## src/rtl/pulse_stretch_pkg.sv

```systemverilog
// Shared types and defaults for the pulse stretcher: state encoding,
// default timing constants and the counter width helper.
package pulse_stretch_pkg;

   typedef enum logic [1:0] {
      IDLE = 2'b00,
      ON   = 2'b01,
      GAP  = 2'b10
   } state_t;

   localparam int DEF_ON_CYCLES  = 16;
   localparam int DEF_GAP_CYCLES = 8;
   localparam int DEF_PEND_W     = 3;

   // Wide enough to hold the larger of the two phase lengths.
   function automatic int cnt_width(input int on_cycles, input int gap_cycles);
      int longest;
      longest = (on_cycles > gap_cycles) ? on_cycles : gap_cycles;
      return $clog2(longest + 1);
   endfunction

endpackage

```

## src/rtl/rise_detect.sv

```systemverilog
// Rising-edge detector for pin-facing inputs: registers D and flags D & ~D_DLY.
// D_DLY clears on reset, so an input already high at reset release reports one edge.
module rise_detect (
   input  logic CLK,
   input  logic RST,
   input  logic D,
   output logic D_DLY,
   output logic RISE
);

   // NOTE: sequential state uses non-blocking (<=) so every flop samples pre-edge values.
   always_ff @(posedge CLK or posedge RST) begin
      if (RST) D_DLY <= 1'b0;
      else     D_DLY <= D;
   end

   assign RISE = D & ~D_DLY;

endmodule

```

## src/rtl/pulse_stretcher.sv

```systemverilog
// Stretches short event pulses to ON_CYCLES high / GAP_CYCLES low, queueing extra
// events in a saturating counter. Define PULSE_STRETCH_RETRIG_EN to retrigger during ON.
module pulse_stretcher
   import pulse_stretch_pkg::*;
#(
   parameter int ON_CYCLES  = DEF_ON_CYCLES,
   parameter int GAP_CYCLES = DEF_GAP_CYCLES,
   parameter int PEND_W     = DEF_PEND_W
) (
   input  logic              CLK,
   input  logic              RST,
   input  logic              EV,
   output logic              Q,
   output logic              BUSY,
   output logic [PEND_W-1:0] PEND,
   output logic              OVF
);

   localparam int                CW         = cnt_width(ON_CYCLES, GAP_CYCLES);
   localparam logic [CW-1:0]     ON_RELOAD  = CW'(ON_CYCLES - 1);
   localparam logic [CW-1:0]     GAP_RELOAD = CW'(GAP_CYCLES - 1);
   localparam logic [PEND_W-1:0] PEND_MAX   = '1;

   state_t              state, state_nxt;
   logic [CW-1:0]       cnt, cnt_nxt;
   logic [PEND_W-1:0]   pend, pend_nxt;
   logic                ovf, ovf_nxt;
   logic                ev_d;
   logic                ev_edge;
   logic                queue_ev;

   rise_detect u_rise (
      .CLK   (CLK),
      .RST   (RST),
      .D     (EV),
      .D_DLY (ev_d),
      .RISE  (ev_edge)
   );

   always_ff @(posedge CLK or posedge RST) begin
      if (RST) begin
         state <= IDLE;
         cnt   <= '0;
         pend  <= '0;
         ovf   <= 1'b0;
      end else begin
         state <= state_nxt;
         cnt   <= cnt_nxt;
         pend  <= pend_nxt;
         ovf   <= ovf_nxt;
      end
   end

   always_comb begin
      // NOTE: every output of this block gets a default first, so no path can infer a latch.
      state_nxt = state;
      cnt_nxt   = cnt;
      pend_nxt  = pend;
      ovf_nxt   = 1'b0;
      queue_ev  = 1'b0;

      case (state)
         IDLE: begin
            if (ev_edge) begin
               state_nxt = ON;
               cnt_nxt   = ON_RELOAD;
            end
         end

         ON: begin
`ifdef PULSE_STRETCH_RETRIG_EN
            if (ev_edge) begin
               cnt_nxt = ON_RELOAD;
            end else if (cnt == '0) begin
               state_nxt = GAP;
               cnt_nxt   = GAP_RELOAD;
            end else begin
               cnt_nxt = cnt - CW'(1);
            end
`else
            queue_ev = ev_edge;
            if (cnt == '0) begin
               state_nxt = GAP;
               cnt_nxt   = GAP_RELOAD;
            end else begin
               cnt_nxt = cnt - CW'(1);
            end
`endif
         end

         GAP: begin
            if (cnt == '0) begin
               if (pend != '0 || ev_edge) begin
                  state_nxt = ON;
                  cnt_nxt   = ON_RELOAD;
                  // A fresh edge replaces the pending event it would otherwise consume.
                  if (!ev_edge) pend_nxt = pend - PEND_W'(1);
               end else begin
                  state_nxt = IDLE;
               end
            end else begin
               cnt_nxt  = cnt - CW'(1);
               queue_ev = ev_edge;
            end
         end

         default: begin
            state_nxt = IDLE;
            cnt_nxt   = '0;
         end
      endcase

      if (queue_ev) begin
         if (pend == PEND_MAX) ovf_nxt  = 1'b1;
         else                  pend_nxt = pend + PEND_W'(1);
      end
   end

   assign Q    = (state == ON);
   assign BUSY = (state != IDLE);
   assign PEND = pend;
   assign OVF  = ovf;

endmodule

```

## config.mk

```make
export PLATFORM = ihp-sg13g2
export DESIGN_NAME = pulse_stretcher
export DESIGN_NICKNAME = d
export VERILOG_FILES = /design/src/rtl/pulse_stretch_pkg.sv /design/src/rtl/rise_detect.sv /design/src/rtl/pulse_stretcher.sv
export SDC_FILE = /design/constraint.sdc
export NUM_CORES = 1
export LEC_CHECK = 0
export ABC_CLOCK_PERIOD_IN_PS = 1860
export BUFFER_PORTS_ARGS = -buffer_cell sg13g2_buf_2
export CORE_AREA = 18 18 90 100
export DETAILED_ROUTE_END_ITERATION = 7
export DIE_AREA = 0 0 108 118
export PLACE_DENSITY_LB_ADDON = 0.15
export SYNTH_ARGS = -nofsm -noshare
export SYNTH_HDL_FRONTEND = slang
export SYNTH_HIERARCHICAL = 1
export SYNTH_SLANG_ARGS = --single-unit
```

## constraint.sdc

```tcl
create_clock -name CLK -period 1.86 [get_ports CLK]
set_input_delay 0.279 -clock CLK [delete_from_list [all_inputs] [get_ports CLK]]
set_output_delay 0.279 -clock CLK [all_outputs]
set_load 0.02 [all_outputs]
```

==> flow_metrics.py, run 1 <==
metrics = {
    "setup_path": {
        "crit_top_cell": "buf_1",
        "crit_type": "reg2out",
        "rrSetupSlack_ns": 0.59,
        "cp_data_arrival_time_ns": 1.10,
        "worstPathMaxFanout": 8,
        "end_kind": "output port",
        "slowest_stage": "nand2b_1",
        "cp.required_ns": 1.58,
        "crit_path_cell_trace": "buf_1 -> buf_1 -> nand2b_1 -> inv_1 -> buf_2",
        "start_kind": "register",
        "ff2ff_path_depth": 7,
        "cpPeakStageDelay_ns": 0.20,
    },
    "sta": {
        "period_minus_slack_ns": 1.38,
        "drv_fanout": 0,
        "slew-limit-headroom_pct": 91.6,
        "post-route-period-util_pct": 74.3,
        "setup_tns_ns": 0,
        "fmax_mhz": 724,
        "fin_skew_ns": 0.00853,
        "tightest_slew_ns": 0.211,
        "rsz0062_at_grt": "no",
        "setup_viol": 0,
        "hold_viol": 0,
        "drv_slew": 0,
    },
    "finish": {
        "stdcell_count": 103,
        "drive_gt1_share_pct": 15.5,
        "multi_input_area_um2": 680,
        "nNetsFinal": 108,
        "final_cell_mix": "dfrbpq_1 (12), o21ai_1 (12), inv_1 (10)",
        "regArea_um2": 588,
        "syn2layout_area_growth_pct": 8.79,
        "diodes": 0,
        "fillers": 404,
    },
    "drt": {
        "drc": 0,
        "first_iter_violations": 46,
        "vias": 644,
        "ant_nets": 0,
        "routedWlPerCell_um": 24.8,
        "vias_per_cell": 6.25,
        "first_pass_iters": 4,
        "routed_wl_um": 2550,
    },
    "floorplanning": {
        "ios": 9,
        "core_mm2": 0.00568,
        "die_h_um": 118,
        "dieArea_mm2": 0.0127,
        "std_cell_rows": 21,
        "die_w_um": 108,
        "num_tap_cells": 0,
        "start_util_pct": 24.0,
    },
    "clock_tree": {
        "clockRootBuffer": "buf_4",
        "cts.sinks": 12,
        "clk-insertion-delay-late_ns": 0.17,
        "htree_levels": 1,
        "cts_tree": "done",
        "path_clk_slew_ns": 0.05,
        "cts_setup_buffers": 0,
        "cts_buffers": 3,
        "cts_hold_buf": 0,
        "clock_path_buffers": 2,
        "cts_resized": 0,
    },
    "placed_design": {
        "dp_hpwl_um": 2030,
        "dp_cells": 100,
        "port_buffers": 8,
        "gp_congestion": 0.467,
    },
    "synth": {
        "syn_avg_cell_area_um2": 15.3,
        "syn_area_mm2": 0.00136,
        "syn-instance-count": 89,
        "synth_cell_type_count": 28,
        "syn-num-nets": 92,
        "synth-seq-cells": 12,
        "synth_seq_area_share_pct": 43.1,
        "yosys_warnings": 4,
    },
    "pwr": {
        "pwr_density_cell_mw_per_mm2": 656,
        "p_leak_nw": 264,
        "ir_drop_mv": 5.02,
    },
    "global_routing": {
        "grt_antenna_before_repair": 0,
        "grt_pass1_vias": 688,
        "overflow": 0,
        "grt_pass1_wl_um": 4240,
        "grt_usage_pct": 3.00,
        "grt_max_degree": 9,
    },
    "worst_hold_path": {
        "hold_path_depth": 1,
        "hold_path_class": "in2reg",
    },
    "run_status": {
        "status": "complete, no violations",
    },
    "run": {
        "maxCapViolations": 0,
    },
}
[area by class of cell]
cell class | instances | area share [%]
Multi-Input combinational cell | 64 | 45.9
Sequential cell | 12 | 39.7
Timing Repair Buffer | 14 | 7.83
Inverter | 10 | 3.67
Clock buffer | 3 | 2.94
[where the power goes]
group | switching, W | total (W) | internal [W]
Combinational | 0.000195 | 0.000333 | 0.000138
Clock | 0.0000555 | 0.000115 | 0.0000594
Sequential | 0.0000663 | 0.000525 | 0.000459
[synthesized netlist by cell type]
cell type / n / share of area, %
nand3b_1: 1 / 0.93
a22oi_1: 2 / 1.6
or4_1: 1 / 1.1
xor2_1: 1 / 1.1
nor2_2: 1 / 0.80
nand2_1: 3 / 1.6
inv_1: 10 / 4.0
buf_2: 1 / 0.67
nor4_1: 3 / 2.4
nor2b_1: 1 / 0.67
nor3_1: 2 / 1.3
a21oi_1: 8 / 5.3
nor4_2: 2 / 3.2
or4_2: 1 / 1.2
xnor2_1: 2 / 2.1
and2_1: 1 / 0.67
and3_1: 1 / 0.93
a21o_1: 3 / 2.8
or3_1: 3 / 2.8
a221oi_1: 4 / 4.3
dfrbpq_1: 12 / 43
buf_1: 1 / 0.53
or2_1: 1 / 0.67
nor2b_2: 1 / 0.93
o21ai_1: 12 / 8.0
buf_8: 1 / 1.7
nor2_1: 8 / 4.3
nand2b_1: 2 / 1.3
[cell families after synthesis]
family	share of synthesized area (%)
and+or+nand+nor	24.8
AOI/OAI and AO/OA	22.0
buffers and inverters	6.92
DFF	43.1
xor gates and xnor gates	3.20
[state kept, by name (all words and copies together), names as in the netlist]
| signal | count |
|---|---|
| OVF | 1 |
| u_rise/D_DLY | 1 |
| state | 2 |
| cnt | 5 |
| PEND | 3 |
[path summary, 6_finish.rpt]
check | start | end
max in group asynchronous | RST | cnt[1]
min in group asynchronous | RST | u_rise/D_DLY
worst max-delay path | state[0] | Q
worst min register to register | cnt[4] | cnt[4]
worst min-delay path | EV | u_rise/D_DLY
worst max register to register | state[0] | PEND[1]
[critical path: cells and delay by family (launching register included)]
| family | cells | cell delay (ns) |
|---|---|---|
| buffers and inverters | 4 | 0.54 |
| DFF | 1 | 0.19 |
| and+or+nand+nor | 1 | 0.20 |
[per-layer routing]
metal	global-route usage (%)	wire length, um
Metal3	4.55	1090
Metal2	7.94	1420
Metal5	0	0
Metal4	0	52
[stage by stage]
| stage | utilization [%] | worst slack, ns | instance area, um2 | hold WS (ns) | total power (W) |
|---|---|---|---|---|---|
| finish | 26.1 | 0.478 | 1480 | 0.192 | 0.000973 |
| global placement | 25.3 | 0.634 | 1440 | 0.299 | 0.000863 |
| floorplan | - | 0.840 | 1360 | 0.274 | 0.000757 |
| CTS | 26.1 | 0.482 | 1480 | 0.190 | 0.000983 |
| detailed placement | 25.3 | 0.635 | 1440 | 0.302 | 0.000866 |
| global route | 26.1 | 0.365 | 1480 | 0.185 | 0.00104 |
Note: power is estimated with default switching activity, not from simulation.
==> run 2: changes to the inputs <==
--- a/config.mk
+++ b/config.mk
@@ -5,7 +5,7 @@
 export SDC_FILE = /design/constraint.sdc
 export NUM_CORES = 1
 export LEC_CHECK = 0
-export ABC_CLOCK_PERIOD_IN_PS = 1860
+export ABC_CLOCK_PERIOD_IN_PS = 1230
 export BUFFER_PORTS_ARGS = -buffer_cell sg13g2_buf_2
 export CORE_AREA = 18 18 90 100
 export DETAILED_ROUTE_END_ITERATION = 7
==> constraint.sdc (replaced) <==
create_clock -name CLK -period 1.23 [get_ports CLK]
set_input_delay 0.1845 -clock CLK [delete_from_list [all_inputs] [get_ports CLK]]
set_output_delay 0.1845 -clock CLK [all_outputs]
set_load 0.02 [all_outputs]
==> run 2 against run 1 <==
Compared with the run above: register-to-register slack worse by 0.50 ns; clock-buffer cell count unchanged; worst hold slack lost 0.096 ns; utilization grew 0.80 points; total power is 55% higher; critical endpoint is now PEND[0]; setup slack got worse by 0.39 ns; wire length up 3.2%; first-iteration DRC count is 6.5% higher; largest cell class unchanged; die area did not move; global-route usage up 0.064 points.
==> flow_metrics.py, run 2 (same netlist as run 1, synthesis figures left out) <==
metrics = {
    "clock_tree": {
        "clockRootBuffer": "buf_4",
        "clk-insertion-delay-late_ns": 0.18,
        "cts_buffers": 3,
        "cts.sinks": 12,
        "cts_resized": 0,
        "clock_path_buffers": 2,
        "cts_hold_buf": 0,
        "cts_setup_buffers": 0,
        "htree_levels": 1,
        "cts_tree": "done",
        "path_clk_slew_ns": 0.05,
    },
    "setup_path": {
        "cp_data_arrival_time_ns": 1.19,
        "r2r-start": "cnt[2]",
        "end_kind": "register",
        "worstPathMaxFanout": 7,
        "ff2ff_path_depth": 5,
        "crit_type": "reg2reg",
        "rrSetupSlack_ns": 0.09,
        "r2r-end": "PEND[0]",
        "cp.required_ns": 1.27,
        "start_kind": "register",
    },
    "floorplanning": {
        "core_mm2": 0.00568,
        "die_h_um": 118,
        "std_cell_rows": 21,
        "num_tap_cells": 0,
        "start_util_pct": 24.0,
        "dieArea_mm2": 0.0127,
        "ios": 9,
        "die_w_um": 108,
    },
    "placed_design": {
        "dp_hpwl_um": 2090,
        "dpl-instance-area_mm2": 0.00148,
        "port_buffers": 8,
        "gp_congestion": 0.467,
    },
    "finish": {
        "diodes": 0,
        "final_cell_mix": "dfrbpq_1 (12), o21ai_1 (12), buf_1 (11)",
        "drive_gt1_share_pct": 15.6,
        "nNetsFinal": 114,
        "syn2layout_area_growth_pct": 12.1,
        "max_flop_register": "cnt",
        "largest_reg_flops": 5,
        "stdcell_area_mm2": 0.00153,
    },
    "worst_hold_path": {
        "min_to": "u_rise/D_DLY",
        "min-delay-start": "EV",
        "hold_path_depth": 1,
        "hold_path_class": "in2reg",
    },
    "sta": {
        "rsz0062_at_grt": "no",
        "setup_tns_ns": 0,
        "tightest_slew_ns": 0.222,
        "fmax_mhz": 874,
        "fin_skew_ns": 0.00743,
        "post-route-period-util_pct": 93.0,
        "hold_viol": 0,
        "slew-limit-headroom_pct": 91.2,
        "drv_slew": 0,
        "period_minus_slack_ns": 1.14,
        "drv_fanout": 0,
        "setup_viol": 0,
    },
    "global_routing": {
        "grt_usage_pct": 3.06,
        "use_metal3_pct": 4.66,
        "overflow": 0,
        "busiest_layer": "Metal2",
        "grt_antenna_before_repair": 0,
        "grt_pass1_vias": 715,
        "grt_util_metal2_pct": 8.09,
        "grtUsagemetal4_pct": 0,
        "grt_pass1_wl_um": 4380,
        "grt_max_degree": 9,
    },
    "drt": {
        "vias_per_cell": 6.32,
        "first_pass_iters": 4,
        "first_iter_violations": 49,
        "drc": 0,
        "routed_wl_um": 2640,
        "metal3_length_um": 1140,
        "route.metal4.wl_um": 12,
        "metal2_length_um": 1480,
        "routedWlPerCell_um": 24.2,
        "vias": 689,
        "ant_nets": 0,
    },
    "run": {
        "maxCapViolations": 0,
    },
    "pwr": {
        "p_leak_nw": 263,
        "ir_drop_mv": 4.25,
        "pwr_density_cell_mw_per_mm2": 985,
    },
    "run_status": {
        "status": "complete, no violations",
    },
}
[run 2: worst max path at each step]
stage | from | to | depth (start not counted)
after floorplan | cnt[1] | PEND[0] | 5
after global placement | cnt[2] | PEND[0] | 5
after detailed placement | cnt[2] | PEND[0] | 5
after CTS | cnt[2] | PEND[0] | 5
after global routing | cnt[2] | PEND[0] | 5
final | cnt[2] | PEND[0] | 5
[run 2: area by class of cell]
type                    count  area (um2)
fillers                   398        4150
inverters                  10        54.4
clock buffers               3        43.5
multi-input cells          64         680
repair buffers             20         161
flip-flops and latches     12         588
[run 2: layer usage]
metal   up-vias  share of wire [%]
Metal3        6                 43
Metal5        -                  0
Metal4        0               0.46
Metal2      316                 56
Metal1      367                  -
[run 2: metrics by stage]
stage | std cells | setup slack (ns) | power, W | util [%] | hold WS (ns)
after floorplan | 89 | 0.210 | 0.00114 | - | 0.217
after global placement | 106 | 0.0954 | 0.00134 | 26.1 | 0.283
after detailed placement | 106 | 0.109 | 0.00134 | 26.1 | 0.286
after CTS | 109 | 0.0835 | 0.00152 | 26.9 | 0.0949
after global routing | 109 | 0.00598 | 0.00162 | 26.9 | 0.0847
final | 109 | 0.0855 | 0.00150 | 26.9 | 0.0961
[run 2: worst max-delay path, stage by stage, from the launching register on]
cell and delay (ns):
dfrbpq_1 0.22, or4_1 0.24, nor2_2 0.16, xnor2_1 0.13
a221oi_1 0.11, nor4_2 0.15
[run 2: where the power goes]
group / total (W) / switching [W] / internal [W]
Combinational: 0.000562 / 0.000333 / 0.000229
Clock: 0.000181 / 0.0000908 / 0.0000900
Sequential: 0.000762 / 0.0000689 / 0.000693
Total: 0.00150 / 0.000493 / 0.00101
==> run 3: changes to the inputs <==
--- a/config.mk
+++ b/config.mk
@@ -7,9 +7,9 @@
 export LEC_CHECK = 0
 export ABC_CLOCK_PERIOD_IN_PS = 1230
 export BUFFER_PORTS_ARGS = -buffer_cell sg13g2_buf_2
-export CORE_AREA = 18 18 90 100
+export CORE_AREA = 18 18 81 84
 export DETAILED_ROUTE_END_ITERATION = 7
-export DIE_AREA = 0 0 108 118
+export DIE_AREA = 0 0 99 102
 export PLACE_DENSITY_LB_ADDON = 0.15
 export SYNTH_ARGS = -nofsm -noshare
 export SYNTH_HDL_FRONTEND = slang
==> run 3 against run 2 <==
Compared with the run above: flip-flop and latch count unchanged; cell area down 2.3%; setup slack better by 0.0089 ns; global-route usage up 0.38 points; combinational power down 6.2%; worst hold slack better by 0.0053 ns; critical path type unchanged; largest cell class unchanged.
==> flow_metrics.py, run 3 (same netlist as run 1, synthesis figures left out) <==
metrics = {
    "finish": {
        "max_flop_register": "cnt",
        "syn2layout_area_growth_pct": 9.59,
        "diodes": 0,
        "drive_gt1_share_pct": 17.0,
        "nNetsFinal": 111,
        "multi_input_area_um2": 684,
        "stdcell_count": 106,
        "fillers": 268,
        "regArea_um2": 588,
        "largest_reg_flops": 5,
        "final_cell_mix": "dfrbpq_1 (12), o21ai_1 (12), buf_2 (12)",
    },
    "global_routing": {
        "grt_pass1_vias": 667,
        "grt_usage_pct": 3.44,
        "overflow": 0,
        "grt_max_degree": 9,
        "grt_antenna_before_repair": 0,
        "grt_pass1_wl_um": 3770,
    },
    "sta": {
        "fin_skew_ns": 0.00493,
        "post-route-period-util_pct": 92.3,
        "drv_fanout": 0,
        "setup_tns_ns": 0,
        "fmax_mhz": 881,
        "slew-limit-headroom_pct": 91.1,
        "tightest_slew_ns": 0.222,
        "period_minus_slack_ns": 1.14,
        "hold_viol": 0,
        "drv_slew": 0,
        "rsz0062_at_grt": "no",
        "setup_viol": 0,
    },
    "pwr": {
        "p_leak_nw": 161,
        "pwr_density_cell_mw_per_mm2": 954,
        "ir_drop_mv": 2.94,
    },
    "drt": {
        "routed_wl_um": 2360,
        "routedWlPerCell_um": 22.2,
        "first_iter_violations": 61,
        "first_pass_iters": 4,
        "vias_per_cell": 6.44,
        "vias": 683,
        "ant_nets": 0,
        "drc": 0,
    },
    "setup_path": {
        "end_kind": "register",
        "cpPeakStageDelay_ns": 0.25,
        "crit_family": "simple AND/OR/NAND/NOR gates",
        "cp_data_arrival_time_ns": 1.17,
        "worstPathMaxFanout": 7,
        "crit_buf_inv": 0,
        "r2r-start": "cnt[1]",
        "setup.worst_path.start": "cnt[1]",
        "crit_path_cell_trace": "or4_1 -> nor2_2 -> xnor2_1 -> a221oi_1 -> nor4_2",
        "crit_type": "reg2reg",
        "cp.required_ns": 1.27,
        "start_kind": "register",
        "slowest_stage": "or4_1",
    },
    "clock_tree": {
        "cts_hold_buf": 0,
        "cts_tree": "done",
        "cts.sinks": 12,
        "htree_levels": 1,
        "cts_setup_buffers": 0,
        "clk-insertion-delay-late_ns": 0.17,
        "clock_path_buffers": 2,
        "path_clk_slew_ns": 0.07,
        "cts_buffers": 3,
        "clockRootBuffer": "buf_2",
    },
    "floorplanning": {
        "die_h_um": 102,
        "dieArea_mm2": 0.0101,
        "ios": 9,
        "die_w_um": 99,
        "std_cell_rows": 17,
        "start_util_pct": 34.0,
        "core_mm2": 0.00401,
        "num_tap_cells": 0,
    },
    "placed_design": {
        "gp_congestion": 0.493,
        "dp_hpwl_um": 1850,
        "dp_cells": 103,
        "port_buffers": 8,
    },
    "worst_hold_path": {
        "hold_path_class": "in2reg",
        "min-delay-start": "EV",
    },
    "run_status": {
        "status": "complete, no violations",
    },
    "run": {
        "maxCapViolations": 0,
    },
}
-- run 3: cell types whose count changed in the layout (fill, tap and decap cells not counted), sizes merged --
| cell | change |
|---|---|
| buf | -3 |
-- run 3: final timing paths --
| path | endpoint | slack (ns) | depth (start not counted) |
|---|---|---|---|
| worst max-delay path | PEND[0] | 0.09 | 5 |
| worst min-delay path | u_rise/D_DLY | 0.10 | 1 |
| worst max register to register | PEND[0] | 0.09 | 5 |
| worst min register to register | cnt[4] | 0.31 | 2 |
| max in group asynchronous | cnt[0] | 0.68 | 3 |
| min in group asynchronous | u_rise/D_DLY | 0.21 | 2 |
-- run 3: final cells by class --
type                    count  area share (%)
multi-input cells          64            45.8
inverters                  10            3.65
repair buffers             17            9.36
clock buffers               3            1.82
flip-flops and latches     12            39.4
-- run 3: per-layer routing --
layer / track usage [%] / routed length, um / up-vias
Metal3: 5.80 / 1090 / 16
Metal1: - / - / 361
Metal5: 0 / 0 / -
Metal2: 8.18 / 1200 / 306
Metal4: 0 / 70 / 0
-- run 3: what timing repair did --
item,4_1_cts,5_1_grt
endpoints found under the setup margin,0,1
resized for setup,0,1
hold endpoints to repair,0,0
-- run 3: power by group --
part	total, W	switching [W]	internal, W
sequential	0.000771	0.0000807	0.000690
combinational	0.000527	0.000306	0.000221
clock	0.000126	0.0000774	0.0000489
total	0.00142	0.000464	0.000960
-- run 3: through the flow --
stage          total power [W]  setup WS, ns  utilization, %  cell area [um2]  hold slack [ns]
6_report               0.00142        0.0944            37.2             1490            0.101
5_1_grt                0.00151       0.00518            37.2             1490           0.0826
4_1_cts                0.00143        0.0827            37.1             1490           0.0950
3_5_place_dp           0.00131         0.102            36.5             1460            0.283
3_3_place_gp           0.00131        0.0954            36.5             1460            0.283
2_1_floorplan          0.00114         0.210               -             1360            0.217
